**config.mk**
```make
export PLATFORM = asap7
export DESIGN_NAME = axis_rr_arbiter
export DESIGN_NICKNAME = d
export VERILOG_FILES = /design/src/rtl/axis_rr_arbiter.sv
export SDC_FILE = /design/constraint.sdc
export NUM_CORES = 1
export LEC_CHECK = 0
export ABC_AREA = 1
export BUFFER_PORTS_ARGS = -buffer_cell BUFx2_ASAP7_75t_R
export CAP_MARGIN = 20
export CORE_MARGIN = 1
export CORE_UTILIZATION = 37
export CORNER = TC
export DETAILED_ROUTE_END_ITERATION = 10
export GPL_TIMING_DRIVEN = 1
export PLACE_DENSITY = 0.67
export SYNTH_ARGS = -nofsm -noshare
export SYNTH_HDL_FRONTEND = slang
export SYNTH_SLANG_ARGS = --single-unit
```
**constraint.sdc**
```tcl
# times in ps, capacitances in fF
create_clock -name clk -period 280 [get_ports clk]
set_input_delay 28 -clock clk [delete_from_list [all_inputs] [get_ports clk]]
set_output_delay 28 -clock clk [all_outputs]
set_load 5 [all_outputs]
```
**src/rtl/axis_rr_arbiter.sv**
```systemverilog
// Packet-granular round-robin arbiter: shares one AXI-Stream output among NUM_SRC sources.
// A grant is held from arbitration until the tlast beat, so packets never interleave.
module axis_rr_arbiter #(
  parameter int NUM_SRC = 4,
  parameter int DATA_W  = 16,
  parameter int IDX_W   = 2
) (
  input  logic                      clk,
  input  logic                      resetn,
  input  logic [NUM_SRC-1:0]        s_tvalid,
  input  logic [NUM_SRC*DATA_W-1:0] s_tdata,
  input  logic [NUM_SRC-1:0]        s_tlast,
  output logic [NUM_SRC-1:0]        s_tready,
  output logic                      m_tvalid,
  output logic [DATA_W-1:0]         m_tdata,
  output logic                      m_tlast,
  input  logic                      m_tready,
  output logic                      grant_valid,
  output logic [IDX_W-1:0]          grant_idx,
  output logic [15:0]               pkt_cnt
);

  typedef enum logic {
    ST_IDLE  = 1'b0,
    ST_GRANT = 1'b1
  } state_e;

  state_e             state_q;
  logic               grant_valid_q;
  logic [IDX_W-1:0]   grant_idx_q;
  logic [IDX_W-1:0]   last_grant_q;
  logic [15:0]        pkt_cnt_q;
  logic [15:0]        pkt_cnt_d;

  logic [DATA_W-1:0]  src_data [NUM_SRC];
  logic [IDX_W-1:0]   cand_idx [NUM_SRC];
  logic [IDX_W-1:0]   sel_idx_d;
  logic               sel_found_d;
  logic               beat_fire;
  logic               pkt_done;

  if (NUM_SRC < 2 || NUM_SRC > 8 || IDX_W != $clog2(NUM_SRC)) begin : g_bad_param
    $error("axis_rr_arbiter: NUM_SRC must be 2..8 and IDX_W must equal clog2(NUM_SRC)");
  end

  // cand_idx[k] is the k-th source in priority order, starting just after the last winner.
  for (genvar gi = 0; gi < NUM_SRC; gi++) begin : g_src
    assign src_data[gi] = s_tdata[gi*DATA_W +: DATA_W];
    assign cand_idx[gi] = IDX_W'((int'(last_grant_q) + gi + 1) % NUM_SRC);
  end

  always_comb begin
    sel_found_d = 1'b0;
    sel_idx_d   = last_grant_q;
    for (int k = 0; k < NUM_SRC; k++) begin
      if (!sel_found_d && s_tvalid[cand_idx[k]]) begin
        sel_found_d = 1'b1;
        sel_idx_d   = cand_idx[k];
      end
    end
  end

  // Pure combinational pass-through of the granted source while in GRANT.
  always_comb begin
    m_tvalid = 1'b0;
    m_tdata  = '0;
    m_tlast  = 1'b0;
    s_tready = '0;
    if (state_q == ST_GRANT) begin
      m_tvalid              = s_tvalid[grant_idx_q];
      m_tdata               = src_data[grant_idx_q];
      m_tlast               = s_tlast[grant_idx_q];
      s_tready[grant_idx_q] = m_tready;
    end
  end

  assign beat_fire = m_tvalid && m_tready;
  assign pkt_done  = beat_fire && m_tlast;
  assign pkt_cnt_d = pkt_cnt_q + 16'd1;

  always_ff @(posedge clk or negedge resetn) begin
    if (!resetn) begin
      state_q       <= ST_IDLE;
      grant_valid_q <= 1'b0;
      grant_idx_q   <= '0;
      last_grant_q  <= IDX_W'(NUM_SRC - 1);
      pkt_cnt_q     <= '0;
    end else begin
      case (state_q)
        ST_IDLE: begin
          if (sel_found_d) begin
            grant_idx_q   <= sel_idx_d;
            grant_valid_q <= 1'b1;
            state_q       <= ST_GRANT;
          end
        end
        ST_GRANT: begin
          if (pkt_done) begin
            last_grant_q  <= grant_idx_q;
            pkt_cnt_q     <= pkt_cnt_d;
            grant_valid_q <= 1'b0;
            state_q       <= ST_IDLE;
          end
        end
        default: begin
          state_q       <= ST_IDLE;
          grant_valid_q <= 1'b0;
        end
      endcase
    end
  end

  assign grant_valid = grant_valid_q;
  assign grant_idx   = grant_idx_q;
  assign pkt_cnt     = pkt_cnt_q;

endmodule

```
**asap7_excerpts/config.mk**
```make
# Some lines of asap7/config.mk
# The design's config.mk overrides what is set with ?=.
export DONT_USE_CELLS          = *x1p*_ASAP7* *xp*_ASAP7*
export DONT_USE_CELLS          += SDF* ICG*
export IO_PLACER_H             ?= M4
export IO_PLACER_V             ?= M5
export PLACE_DENSITY ?= 0.60
export MIN_ROUTING_LAYER       ?= M2
export MIN_CLK_ROUTING_LAYER   ?= M4
export MAX_ROUTING_LAYER       ?= M7
```
**asap7_excerpts/tech.lef**
```lef
# Some lines of asap7/lef/asap7_tech_1x_201209.lef
LAYER M1
  TYPE ROUTING ;
  DIRECTION VERTICAL ;
  PITCH 0.036 ;
  WIDTH 0.018 ;
END M1
LAYER M2
  TYPE ROUTING ;
  DIRECTION HORIZONTAL ;
  WIDTH 0.018 ;
  PITCH 0.045 0.036 ;
END M2
LAYER M3
  TYPE ROUTING ;
  DIRECTION VERTICAL ;
  PITCH 0.036 ;
  WIDTH 0.018 ;
END M3
LAYER M4
  TYPE ROUTING ;
  DIRECTION HORIZONTAL ;
  PITCH 0.048 ;
  WIDTH 0.024 ;
END M4
LAYER M5
  TYPE ROUTING ;
  DIRECTION VERTICAL ;
  PITCH 0.048 ;
  WIDTH 0.024 ;
END M5
LAYER M6
  TYPE ROUTING ;
  DIRECTION HORIZONTAL ;
  PITCH 0.064 ;
  WIDTH 0.032 ;
END M6
LAYER M7
  TYPE ROUTING ;
  DIRECTION VERTICAL ;
  PITCH 0.064 ;
  WIDTH 0.032 ;
  TYPE ROUTING ;
  DIRECTION VERTICAL ;
END M7
# Some lines of asap7/lef/asap7sc7p5t_28_R_1x_220121a.lef
SITE asap7sc7p5t
  CLASS CORE ;
  SIZE 0.054 BY 0.270 ;
END asap7sc7p5t
```
**asap7_excerpts/setRC.tcl**
```tcl
# Some lines of asap7/setRC.tcl
# Resistance in kohm and capacitance in fF, per um of wire. Final timing uses extracted values instead.
set_layer_rc -layer M2 -resistance 4.62311E-02 -capacitance 1.84542E-01
set_layer_rc -layer M3 -resistance 3.63251E-02 -capacitance 1.53955E-01
set_layer_rc -layer M4 -resistance 2.03083E-02 -capacitance 1.89434E-01
set_layer_rc -layer M5 -resistance 1.93005E-02 -capacitance 1.71593E-01
set_layer_rc -layer M6 -resistance 1.18619E-02 -capacitance 1.76146E-01
set_layer_rc -layer M7 -resistance 1.25311E-02 -capacitance 1.47030E-01
set_wire_rc -signal -resistance 3.23151E-02 -capacitance 1.73323E-01
set_wire_rc -clock -resistance 5.13971E-02 -capacitance 1.44549E-01
```
**asap7_excerpts/cells.lib**
```liberty
/* Excerpt of the cell library that the flow read, with its values unchanged. It holds, for a
   selection of cell families, the type with the most total area after synthesis of the first run.
   It also covers part of the worst setup path after synthesis of the first run. Delay tables are
   given for some arcs of that path. Further tables are examples, with their first few index points
   only. All files have the units and conditions of the first. Everything else is left out. */
/* asap7/lib/NLDM/asap7sc7p5t_AO_RVT_TT_nldm_211120.lib.gz */
library (asap7sc7p5t_AO_RVT_TT_nldm_211120) {
  delay_model : table_lookup;
  capacitive_load_unit (1,ff);
  leakage_power_unit : "1pW";
  time_unit : "1ps";
  voltage_unit : "1V";
  nom_temperature : 25;
  nom_voltage : 0.7;
  operating_conditions (PVT_0P7V_25C) {
    process : 1;
    temperature : 25;
    voltage : 0.7;
  }
  cell (AO22x1_ASAP7_75t_R) {
    area : 0.13122;
    leakage_power () {
      value : 109.675;
    }
    pin (Y) {
      direction : output;
      function : "(A1 * A2) + (B1 * B2)";
    }
    pin (A1) {
      direction : input;
      capacitance : 0.373286;
    }
    pin (A2) {
      direction : input;
      capacitance : 0.408576;
    }
    pin (B1) {
      direction : input;
      capacitance : 0.396932;
    }
    pin (B2) {
      direction : input;
      capacitance : 0.423442;
    }
  }
}
/* asap7/lib/NLDM/asap7sc7p5t_INVBUF_RVT_TT_nldm_220122.lib.gz */
library (asap7sc7p5t_INVBUF_RVT_TT_nldm_211120) {
  lu_table_template (delay_template_7x7_x1) {
    variable_1 : input_net_transition;
    variable_2 : total_output_net_capacitance;
  }
  cell (BUFx3_ASAP7_75t_R) {
    area : 0.08748;
    pin (Y) {
      direction : output;
      function : "A";
      timing () {
        related_pin : "A";
        timing_sense : positive_unate;
        timing_type : combinational;
        cell_rise (delay_template_7x7_x1) {
          index_1 ("5, 10, 20, 40, 80, 160, 320");
          index_2 ("1.44, 2.88, 5.76, 11.52, 23.04, 46.08, 92.16");
          values ( \
            "15.3359, 17.743, 21.9643, 29.8402, 45.2127, 75.7325, 136.685", \
            "17.108, 19.5031, 23.7218, 31.6066, 46.9681, 77.5072, 138.462", \
            "20.3993, 22.7706, 26.961, 34.7612, 50.1283, 80.6707, 141.619", \
            "25.6271, 28.069, 32.3295, 40.228, 55.5787, 85.9752, 146.954", \
            "32.6833, 35.2581, 39.5581, 47.4627, 62.842, 93.3083, 154.336", \
            "41.9449, 44.8229, 49.3642, 57.2867, 72.6131, 103.187, 164.469", \
            "53.6869, 56.99, 62.0785, 70.2437, 85.4655, 115.86, 176.886" \
          );
        }
      }
    }
    pin (A) {
      direction : input;
      capacitance : 0.62959;
    }
  }
}
/* asap7/lib/NLDM/asap7sc7p5t_OA_RVT_TT_nldm_211120.lib.gz */
library (asap7sc7p5t_OA_RVT_TT_nldm_211120) {
  cell (OAI21x1_ASAP7_75t_R) {
    area : 0.11664;
    leakage_power () {
      value : 140.085;
    }
    pin (Y) {
      direction : output;
      function : "(!A1 * !A2) + (!B)";
    }
    pin (A1) {
      direction : input;
      capacitance : 1.1124;
    }
    pin (A2) {
      direction : input;
      capacitance : 0.952497;
    }
    pin (B) {
      direction : input;
      capacitance : 1.25069;
    }
  }
}
/* asap7/lib/NLDM/asap7sc7p5t_SEQ_RVT_TT_nldm_220123.lib */
library (asap7sc7p5t_SEQ_RVT_TT_nldm_220123) {
  power_lut_template (passive_power_template_7x1) {
    variable_1 : input_transition_time;
  }
  cell (DFFASRHQNx1_ASAP7_75t_R) {
    area : 0.37908;
    leakage_power () {
      value : 288.555;
    }
    pin (QN) {
      direction : output;
      function : "IQN";
    }
    pin (CLK) {
      direction : input;
      capacitance : 0.462899;
      internal_power () {
        when : "(!D * !RESETN * !SETN * !QN)";
        rise_power (passive_power_template_7x1) {
          index_1 ("5, 10, 20");
          values ( \
            "0.267014, 0.264108, 0.259228" \
          );
        }
      }
    }
    pin (D) {
      direction : input;
      capacitance : 0.561679;
    }
    pin (RESETN) {
      direction : input;
      capacitance : 0.73979;
    }
    pin (SETN) {
      direction : input;
      capacitance : 1.07945;
    }
    ff (IQN,IQNN) {
      clear : "!SETN";
      clocked_on : "CLK";
      next_state : "!D";
      preset : "!RESETN";
    }
  }
}
/* asap7/lib/NLDM/asap7sc7p5t_SIMPLE_RVT_TT_nldm_211120.lib.gz */
library (asap7sc7p5t_SIMPLE_RVT_TT_nldm_211120) {
  lu_table_template (delay_template_7x7_x1) {
    variable_1 : input_net_transition;
    variable_2 : total_output_net_capacitance;
  }
  cell (AND3x2_ASAP7_75t_R) {
    area : 0.10206;
    pin (Y) {
      direction : output;
      function : "(A * B * C)";
      timing () {
        related_pin : "A";
        timing_sense : positive_unate;
        timing_type : combinational;
        cell_rise (delay_template_7x7_x1) {
          index_1 ("5, 10, 20, 40, 80, 160, 320");
          index_2 ("1.44, 2.88, 5.76, 11.52, 23.04, 46.08, 92.16");
          values ( \
            "26.8962, 31.1326, 38.1513, 50.4674, 73.7092, 119.483, 210.722", \
            "28.2226, 32.5626, 39.611, 51.8235, 75.1165, 120.817, 212.08", \
            "31.0709, 35.2807, 42.2934, 54.6271, 77.883, 123.658, 214.906", \
            "36.7671, 40.9843, 48.0089, 60.3513, 83.6053, 129.39, 220.644", \
            "45.1883, 49.5315, 56.6829, 69.2757, 92.564, 138.364, 229.634", \
            "56.9629, 61.4955, 68.6045, 81.1949, 104.723, 150.466, 242.074", \
            "72.672, 77.6638, 85.2566, 97.9025, 121.205, 167.017, 258.846" \
          );
        }
      }
    }
    pin (A) {
      direction : input;
      capacitance : 0.590458;
    }
    pin (B) {
      direction : input;
      capacitance : 0.550805;
    }
    pin (C) {
      direction : input;
      capacitance : 0.584114;
    }
  }
  cell (NAND2x1_ASAP7_75t_R) {
    area : 0.08748;
    leakage_power () {
      value : 91.2355;
    }
    pin (Y) {
      direction : output;
      function : "(!A) + (!B)";
    }
    pin (A) {
      direction : input;
      capacitance : 0.990183;
    }
    pin (B) {
      direction : input;
      capacitance : 0.990331;
    }
  }
  cell (XOR2x2_ASAP7_75t_R) {
    area : 0.16038;
    leakage_power () {
      value : 239.295;
    }
    pin (Y) {
      direction : output;
      function : "(A * !B) + (!A * B)";
    }
    pin (A) {
      direction : input;
      capacitance : 0.920837;
    }
    pin (B) {
      direction : input;
      capacitance : 0.972031;
    }
  }
}
```
---- Word level (Yosys, flattened, before mapping) ----
Index checks and enable logic that the tools add are counted.
cells by class
  $add $sub $neg .......................... 7
  $lt $le $gt $ge ......................... 7
  equal/unequal tests ..................... 2
  multiplexer cells ....................... 35
  bitwise operators ....................... 3
  reduce and logical (&&, ||, !) cells .... 12
operators with widths
  kind                     count
  $mux W16                 3
  $bmux W16 S2             1
  $mux W1                  17
  $add A16 B1 Y16 const B  1
  $lt A2 B3 Y1 const B     5
  $bmux W1 S2              6
  $add A2 B1 Y2 const B    4
  $mux W2                  4
  $logic_and A1 B1 Y1      6
  $reduce_and A2 Y1        3
  $add A2 B2 Y2 const B    2
  $and A4 B4 Y4            1
  $mux W4                  1
  $pmux W1 S2              2
  $ge A3 B3 Y1 const B     1
  $logic_not A1 Y1         3
  $not A2 Y3               1
  $demux W1 S2             1
  $ge A2 B1 Y1 const B     1
  $ne A2 B1 Y1 const B     1
  $ne A2 B2 Y1 const B     1
  $not A1 Y1               1
word-level totals
  register bits after elaboration ......... 22
  input port bits ......................... 75
  output and inout port bits .............. 41
  word-level logic and storage cells ...... 71

---- Longest topological paths before layout ----
Gate-level depths: netlist of the first run.
  depth after elaboration ................. 15
  mapped depth ............................ 10
  depth with buffers taken out ............ 8

---- Least setup slack after synthesis of the first run ----
OpenSTA, ideal clock, no wires.
  kind .................................... reg-to-output
  start point ............................. register grant_idx_q[0], in the netlist grant_idx[0]
  end point ............................... output m_tvalid
  data arrival time ....................... 260.7 ps
  required time ........................... 252.0 ps
  path slack .............................. -8.7 ps
  cell stages (with the launch flop) ...... 9
  path buffers ............................ 3
  cell sequence ........................... DFFASRHQNx1 > BUFx12f > INVx8 > NOR2x2 > AOI22x1 > AND3x2 > BUFx3 > BUFx4f > NOR2x1
between the ends
  word-level cells in the longest chain between the ends .. 3
RTL lines
  what                           RTL line  source
  start, declared                30        logic [IDX_W-1:0] grant_idx_q;
  start signal, assigned         92        grant_idx_q <= sel_idx_d;
  $bmux W1 S2                    70        m_tvalid = s_tvalid[grant_idx_q];
  $mux W1 (implied by the code)  70
  $mux W1                        69        if (state_q == ST_GRANT) begin
  end, declared                  14        output logic m_tvalid,
No other way between the ends. The select of a mux whose other input is x is not followed.

---- Final worst setup path of the first run ----
  start point ............................. register grant_idx_q[1], in the netlist grant_idx[1]
  end point ............................... output m_tdata[4]
between the ends
  word-level cells in the longest chain between the ends .. 5
RTL lines
  what                                          RTL line  source
  $not A2 Y3 (implied by the code)              71        m_tdata = src_data[grant_idx_q];
  $bmux W16 S2                                  71
  $mux W16 (implied by the code) (2 in series)  71
  $mux W16                                      69
  end, declared                                 15        output logic [DATA_W-1:0] m_tdata,
No other way between the ends. The select of a mux whose other input is x is not followed.

---- Cells and area after synthesis of the first run, for the excerpt's cell types ----
cells by type
  cell                           count  area of all instances (um^2)
  DFFASRHQNx1                    22     8.340
  OAI21x1                        42     4.899
  AO22x1                         32     4.199
  NAND2x1                        31     2.712
  XOR2x2                         16     2.566
  BUFx3                          3      0.262
  AND3x2                         1      0.102
  types not in the excerpt (24)  117    10.920
  all cells                      264    34.001

---- Worst setup path after synthesis of the first run, arc by arc ----
OpenSTA, ideal clock, no wires.
launch
  kind .................................... reg-to-output
  clock arrival at the launching flip-flop .. 0.0 ps
arcs
  cell         timing arc  edge in and out  slew at the input (ps)  fanout  output load (fF)  arc delay (ps)  output arrival (ps)
  DFFASRHQNx1  CLK->QN     rise->fall       0.0                     1       2.34              62.1            62.1
  BUFx12f      A->Y        fall->fall       34.3                    6       11.04             28.1            90.2
  INVx8        A->Y        fall->rise       12.7                    2       7.05              10.1            100.3
  NOR2x2       B->Y        rise->fall       11.7                    10      5.38              16.5            116.8
  AOI22x1      A1->Y       fall->rise       24.8                    1       0.59              17.5            134.2
  AND3x2       A->Y        rise->rise       19.4                    2       2.68              34.5            168.8
  BUFx3        A->Y        rise->rise       20.0                    10      9.58              32.1            200.9
  BUFx4f       A->Y        rise->rise       32.0                    10      9.18              31.5            232.4
  NOR2x1       B->Y        rise->fall       24.5                    1       5.00              28.4            260.7
at the end point
  data arrival time ....................... 260.7 ps
  required time ........................... 252.0 ps
  path slack .............................. -8.7 ps

==> results of run 1 <==
[sequential cells by signal, summed over array words and instances, names as in the netlist]
| signal | count |
|---|---|
| grant_idx | 2 |
| grant_valid | 1 |
| last_grant_q | 2 |
| pkt_cnt | 16 |
| state_q | 1 |
[per-layer routing]
metal  wire length (um)  track usage
M2                  323        0.167
M7                    0            0
M4                   67       0.0229
M5                   90       0.0413
M3                  448        0.163
M6                    0            0
[layout make-up]
| cell class | instances | area (um^2) | share of cell area |
|---|---|---|---|
| tie cells | 22 | 0.962 | 0.0195 |
| flip-flops and latches | 22 | 8.34 | 0.169 |
| repair buffers | 143 | 13.2 | 0.268 |
| multi-input cells | 196 | 22.6 | 0.458 |
| inverters | 31 | 1.60 | 0.0325 |
| clock buffers | 4 | 0.394 | 0.00797 |
| repair inverters | 2 | 0.175 | 0.00354 |
| well taps | 70 | 2.04 | 0.0413 |
[worst register-to-register path, stage delays in order (launching register included)]
cell,delay (ps)
DFFASRHQNx1,77
BUFx6f,31
INVx5,10
NOR2x2,17
BUFx3,24
AOI22x1,16
AO21x2,33
NOR2x2,33
XOR2x2,45
[stage by stage]
step | total power [W] | instance area (um^2)
6_report | 0.00103 | 49.4
5_1_grt | 0.00107 | 49.4
4_1_cts | 0.00100 | 48.2
3_5_place_dp | 0.000828 | 45.3
3_3_place_gp | 0.000826 | 45.3
2_1_floorplan | 0.000692 | 35.0
[where the power goes]
part | switching, W | leakage (nW) | internal (W)
sequential | 0.0000187 | 3.45 | 0.0000959
clock | 0.0000296 | 0.443 | 0.0000231
combinational | 0.000465 | 39.3 | 0.000402
[cells in the mapped netlist (all sizes together), types with 3 or more instances]
library cell and instances:
NAND2 31, AOI22 3, AO22 32, BUF 14
INV 31, OA21 17, AOI21 8, OAI21 42
DFFASRHQN 22, AND4 4, XOR2 16, AND2 5
NOR2 26, AND3 5
[final timing paths]
check | from | end | slack, ps | cells after the start
max reg2reg | grant_idx[1] | pkt_cnt[0] | -16 | 8
min | resetn | pkt_cnt[9] | 1 | 2
max | grant_idx[1] | m_tdata[4] | -29 | 7
max in group asynchronous | resetn | last_grant_q[1] | 222 | 2
min in group clk | s_tvalid[0] | grant_idx[1] | 35 | 6
min reg2reg | grant_valid | grant_valid | 55 | 1
[repair_timing]
| item | 4_1_cts | 5_1_grt |
|---|---|---|
| setup buffers | 2 | 4 |
| cloned | 3 | 3 |
| pin swaps | 25 | 13 |
| resized for setup | 79 | 15 |
| hold buffers | 1 | 0 |
| hold endpoints to repair | 20 | 0 |
| endpoints found under the setup margin | 21 | 41 |
[logic make-up (layout without fill, tap and decap cells)]
family	count (synthesis)	in the layout	synth area share
DFF	22	22	0.245
xor gates and xnor gates	17	17	0.0802
buffers and inverters	45	180	0.0982
AOI/OAI and AO/OA	103	103	0.362
and+or+nand+nor	76	76	0.213
other	1	22	0.00129
==> flow_summary.toml, run 1 <==
[setup_path]
required_ps = 252
worst_setup_path_end_kind = "output port"
cpPeakStageDelay_ps = 77
path_buf_inv = 4
criticalPathCategory = "reg2out"
critical-path-top-delay-family = "buffers and inverters"
crit_path_start_kind = "register"
path_max_fanout = 8
crit_chain = "BUFx6f -> INVx5 -> NOR2x2 -> BUFx6f -> AO22x2 -> OA21x2 -> BUFx6f"
arrival_ps = 281
path_common_cell = "BUFx6f"
cp_slowest_cell = "DFFASRHQNx1"

[floorplan]
initial_core_util = 0.376
core_um2 = 90.3
die_width_um = 11.6
die-height_um = 11.6
rows = 35
ios = 116
die_area_um2 = 134

[placed_design]
portBuffers = 115
gp_congestion = 0.547
place_inst = 473
pre_cts_ws_ps = 10.6
dp_hpwl_um = 718

[cells_and_area]
fillerInstances = 514
fin_util = 0.547
fin_cells = 490
insertedDiodeCount = 0
finalNetCount = 496
mostFrequentLayoutCells = "BUFx2, OAI21x1, NAND2x1, INVx1, BUFx6f"
layout_commonest_cell = "BUFx2"
syn2layout_area_growth_pct = 45.3
drive_above_1_share = 0.507

[grt]
grt_usage = 0.0806
grt_overflow = 0
grt_max_degree = 23
grt_first_pass_wirelength_um = 1420
grt_pass1_vias = 2989

[yosys]
yosysTopAreaCellShare = 0.245
yosysUniqueCellTypes = 31
async_flop_share = 1.00
ys_seq_area_frac = 0.245
yosys.area.top_type = "DFFASRHQNx1"
syn_area_per_cell_um2 = 0.129
synthFlopType = "DFFASRHQNx1"
syn_inst = 264
synth_area_leaders = "DFFASRHQNx1, OAI21x1, AO22x1"
netlist_area_um2 = 34.0
yosysWarningCount = 1
synth_seq_cells = 22

[route]
drc = 0
via_per_inst = 6.32
ant_nets = 0
wirelength_um = 929
detail_route.wl_per_cell_um = 1.90
vias = 3095
first_iter_violations = 51
dr.pass1.iters = 3

[sta]
slew_headroom = 0.672
fmax_ghz = 3.23
fin_setup_tns_ps = -703
setup_slack_ps = -29.4
hold_violations = 0
fin_worst_skew_ps = 4.80
tightest_slew_ps = 105
period_share = 1.10
rsz0062_at_grt = "true"
fin_crit_ps = 309
setup_viol = 39
slew_violations = 0
hold_ws_ps = 1.41

[run]
max-cap-violations = 0

[clocking]
cts_buffer_depth = 2
numCtsBuffers = 3
clk_latency_ps = 49
cts-htree-levels = 1
cts_tree = "done"
cts-root-buf = "BUFx2"
cts_sinks = 22
clk_pin_slew_ps = 40

[power]
p_leak_nw = 43.2
irDropWorstVdd_mv = 8.67
power.density_mw_per_mm2 = 20900

[status]
failed_checks = "setup timing"
outcome = "finished with violations"

[worst_hold_path]
hold_class = "in2async"
No activity file was read; power rests on OpenSTA's default activity.
==> run 2, diff against run 1 <==
--- a/config.mk
+++ b/config.mk
@@ -5,15 +5,14 @@
 export SDC_FILE = /design/constraint.sdc
 export NUM_CORES = 1
 export LEC_CHECK = 0
-export ABC_AREA = 1
 export BUFFER_PORTS_ARGS = -buffer_cell BUFx2_ASAP7_75t_R
 export CAP_MARGIN = 20
-export CORE_MARGIN = 1
 export CORE_UTILIZATION = 37
 export CORNER = TC
 export DETAILED_ROUTE_END_ITERATION = 10
 export GPL_TIMING_DRIVEN = 1
-export PLACE_DENSITY = 0.67
+export PLACE_DENSITY = 0.69
+export SKIP_CTS_REPAIR_TIMING = 1
 export SYNTH_ARGS = -nofsm -noshare
 export SYNTH_HDL_FRONTEND = slang
 export SYNTH_SLANG_ARGS = --single-unit
==> flow_summary.toml, run 2 <==
[floorplan]
die_area_um2 = 120
initial_core_util = 0.385
ios = 116
core_um2 = 77.0
die-height_um = 10.9
rows = 32
die_width_um = 10.9

[placed_design]
dp_hpwl_um = 616
portBuffers = 115
place_inst = 446
place_area_um2 = 40.5
gp_congestion = 0.530

[sta]
fin_crit_ps = 320
rsz0062_at_grt = "true"
setup_viol = 37
hold_violations = 0
tightest_slew_ps = 91.9
fin_worst_skew_ps = 4.84
period_share = 1.14
hold_ws_ps = 14.1
slew_headroom = 0.713
setup_slack_ps = -39.8
fmax_ghz = 3.13
slew_violations = 0

[clocking]
cts-htree-levels = 1
clk_pin_slew_ps = 38
cts_buffer_depth = 2
cts_tree = "done"
numCtsBuffers = 3
cts-root-buf = "BUFx2"
cts_sinks = 22
clk_latency_ps = 48

[yosys]
syn_area_per_cell_um2 = 0.119
synth_seq_cells = 22
yosysMostFrequentCell = "AO21x1"
yosysUniqueCellTypes = 26
netlist_area_um2 = 29.6
yosys.area.top_type = "DFFASRHQNx1"
yosysTopAreaCellShare = 0.281
syn_inst = 248
synth_commonest_cells = "AO21x1, AND2x2, INVx1"
synthFlopType = "DFFASRHQNx1"
async_flop_share = 1.00
synth_area_leaders = "DFFASRHQNx1, AO21x1, AND2x2"
yosysWarningCount = 1
ys_seq_area_frac = 0.281

[route]
wl_m3_um = 371
wl_m4_um = 111
detail_route.wl_per_cell_um = 1.79
vias = 2878
wirelength_um = 837
first_iter_violations = 40
via_per_inst = 6.15
dr.pass1.iters = 3
wl_m2_um = 317
ant_nets = 0
drc = 0

[setup_path]
path_buf_inv = 3
r2r_setup_slack_ps = -40
critical-path-top-delay-family = "simple AND/OR/NAND/NOR gates"
r2r-start = "grant_idx[1]"
reg2reg_to = "pkt_cnt[10]"
r2r_cells = 8
cpPeakStageDelay_ps = 69
crit_chain = "BUFx6f -> BUFx6f -> NAND2x1 -> OA211x2 -> OR4x1 -> BUFx3 -> OR4x1 -> XNOR2x2"
crit_path_start_kind = "register"
arrival_ps = 353
path_max_fanout = 6
criticalPathCategory = "reg2reg"
worst_setup_path_end_kind = "register"
cp_slowest_cell = "DFFASRHQNx1"
required_ps = 313

[cells_and_area]
largest_register_ffs = 16
fin_cells = 468
multi_input_area_um2 = 18.4
insertedDiodeCount = 0
mostFrequentLayoutCells = "BUFx2, AO21x1, AND2x2, INVx1"
register_area_um2 = 8.34
postLayoutCellArea_um2 = 44.5
drive_above_1_share = 0.582
fin_util = 0.578
finalNetCount = 480
fillerInstances = 457
layout_commonest_cell = "BUFx2"
syn2layout_area_growth_pct = 50.1

[power]
irDropWorstVdd_mv = 9.33
finalPower_w = 0.00108
p_leak_nw = 36.6
power.density_mw_per_mm2 = 24300

[grt]
grt_max_degree = 37
grt_first_pass_wirelength_um = 1210
grt_usage = 0.0757
grt_overflow = 0
grt_pass1_vias = 2535

[worst_hold_path]
hold_class = "in2async"

[status]
failed_checks = "setup timing"
outcome = "finished with violations"

[run]
max-cap-violations = 0
run 2: worst max-delay path by stage:
| stage | startpoint | endpoint | slack, ps | depth (start not counted) |
|---|---|---|---|---|
| floorplan | pkt_cnt[0] | pkt_cnt[14] | -8 | 6 |
| global placement | grant_idx[1] | pkt_cnt[14] | -15 | 7 |
| detailed placement | grant_idx[1] | pkt_cnt[9] | -18 | 7 |
| CTS | grant_idx[1] | m_tdata[3] | -54 | 7 |
| global route | grant_idx[1] | pkt_cnt[10] | -48 | 8 |
| finish | grant_idx[1] | pkt_cnt[10] | -40 | 8 |
run 2: layout make-up:
cell class,instances,area share
Sequential cell,22,0.187
Tap cell,64,0.0420
Tie cell,22,0.0216
Timing Repair Buffer,148,0.295
Clock buffer,4,0.00885
Multi-Input combinational cell,178,0.414
Inverter,30,0.0311
run 2: cell families after synthesis:
logic type / after synthesis / share of synthesized area
AOI/OAI and AO/OA: 70 / 0.242
and+or+nand+nor: 93 / 0.283
DFF: 22 / 0.281
other: 1 / 0.00148
buffers and inverters: 47 / 0.105
xor gates and xnor gates: 15 / 0.0876
run 2: through the flow:
| step | setup TNS [ps] | setup WS (ps) |
|---|---|---|
| floorplan | -28.3 | -8.16 |
| global placement | -78.7 | -15.2 |
| detailed placement | -110 | -18.5 |
| CTS | -1084 | -54.4 |
| global route | -1550 | -47.5 |
| finish | -1203 | -39.8 |
run 2: routing by layer:
layer | track usage | up-vias | part of all wire
M5 | 0.0255 | 0 | 0.044
M2 | 0.189 | 1492 | 0.38
M1 | - | 1113 | -
M4 | 0.0186 | 52 | 0.13
M6 | 0 | 0 | 0
M3 | 0.138 | 221 | 0.44
M7 | 0 | - | 0
run 2: worst register-to-register path, stage delays in order, from the launching register on:
cell and delay [ps]:
DFFASRHQNx1 69, BUFx6f 27, BUFx6f 21, NAND2x1 9, OA211x2 36, OR4x1 50
BUFx3 30, OR4x1 35, XNOR2x2 30
run 2: report_power, final:
| group | switching (W) | internal [W] | total (W) |
|---|---|---|---|
| Sequential | 0.0000226 | 0.000122 | 0.000145 |
| Clock | 0.0000276 | 0.0000231 | 0.0000506 |
| Combinational | 0.000423 | 0.000463 | 0.000886 |
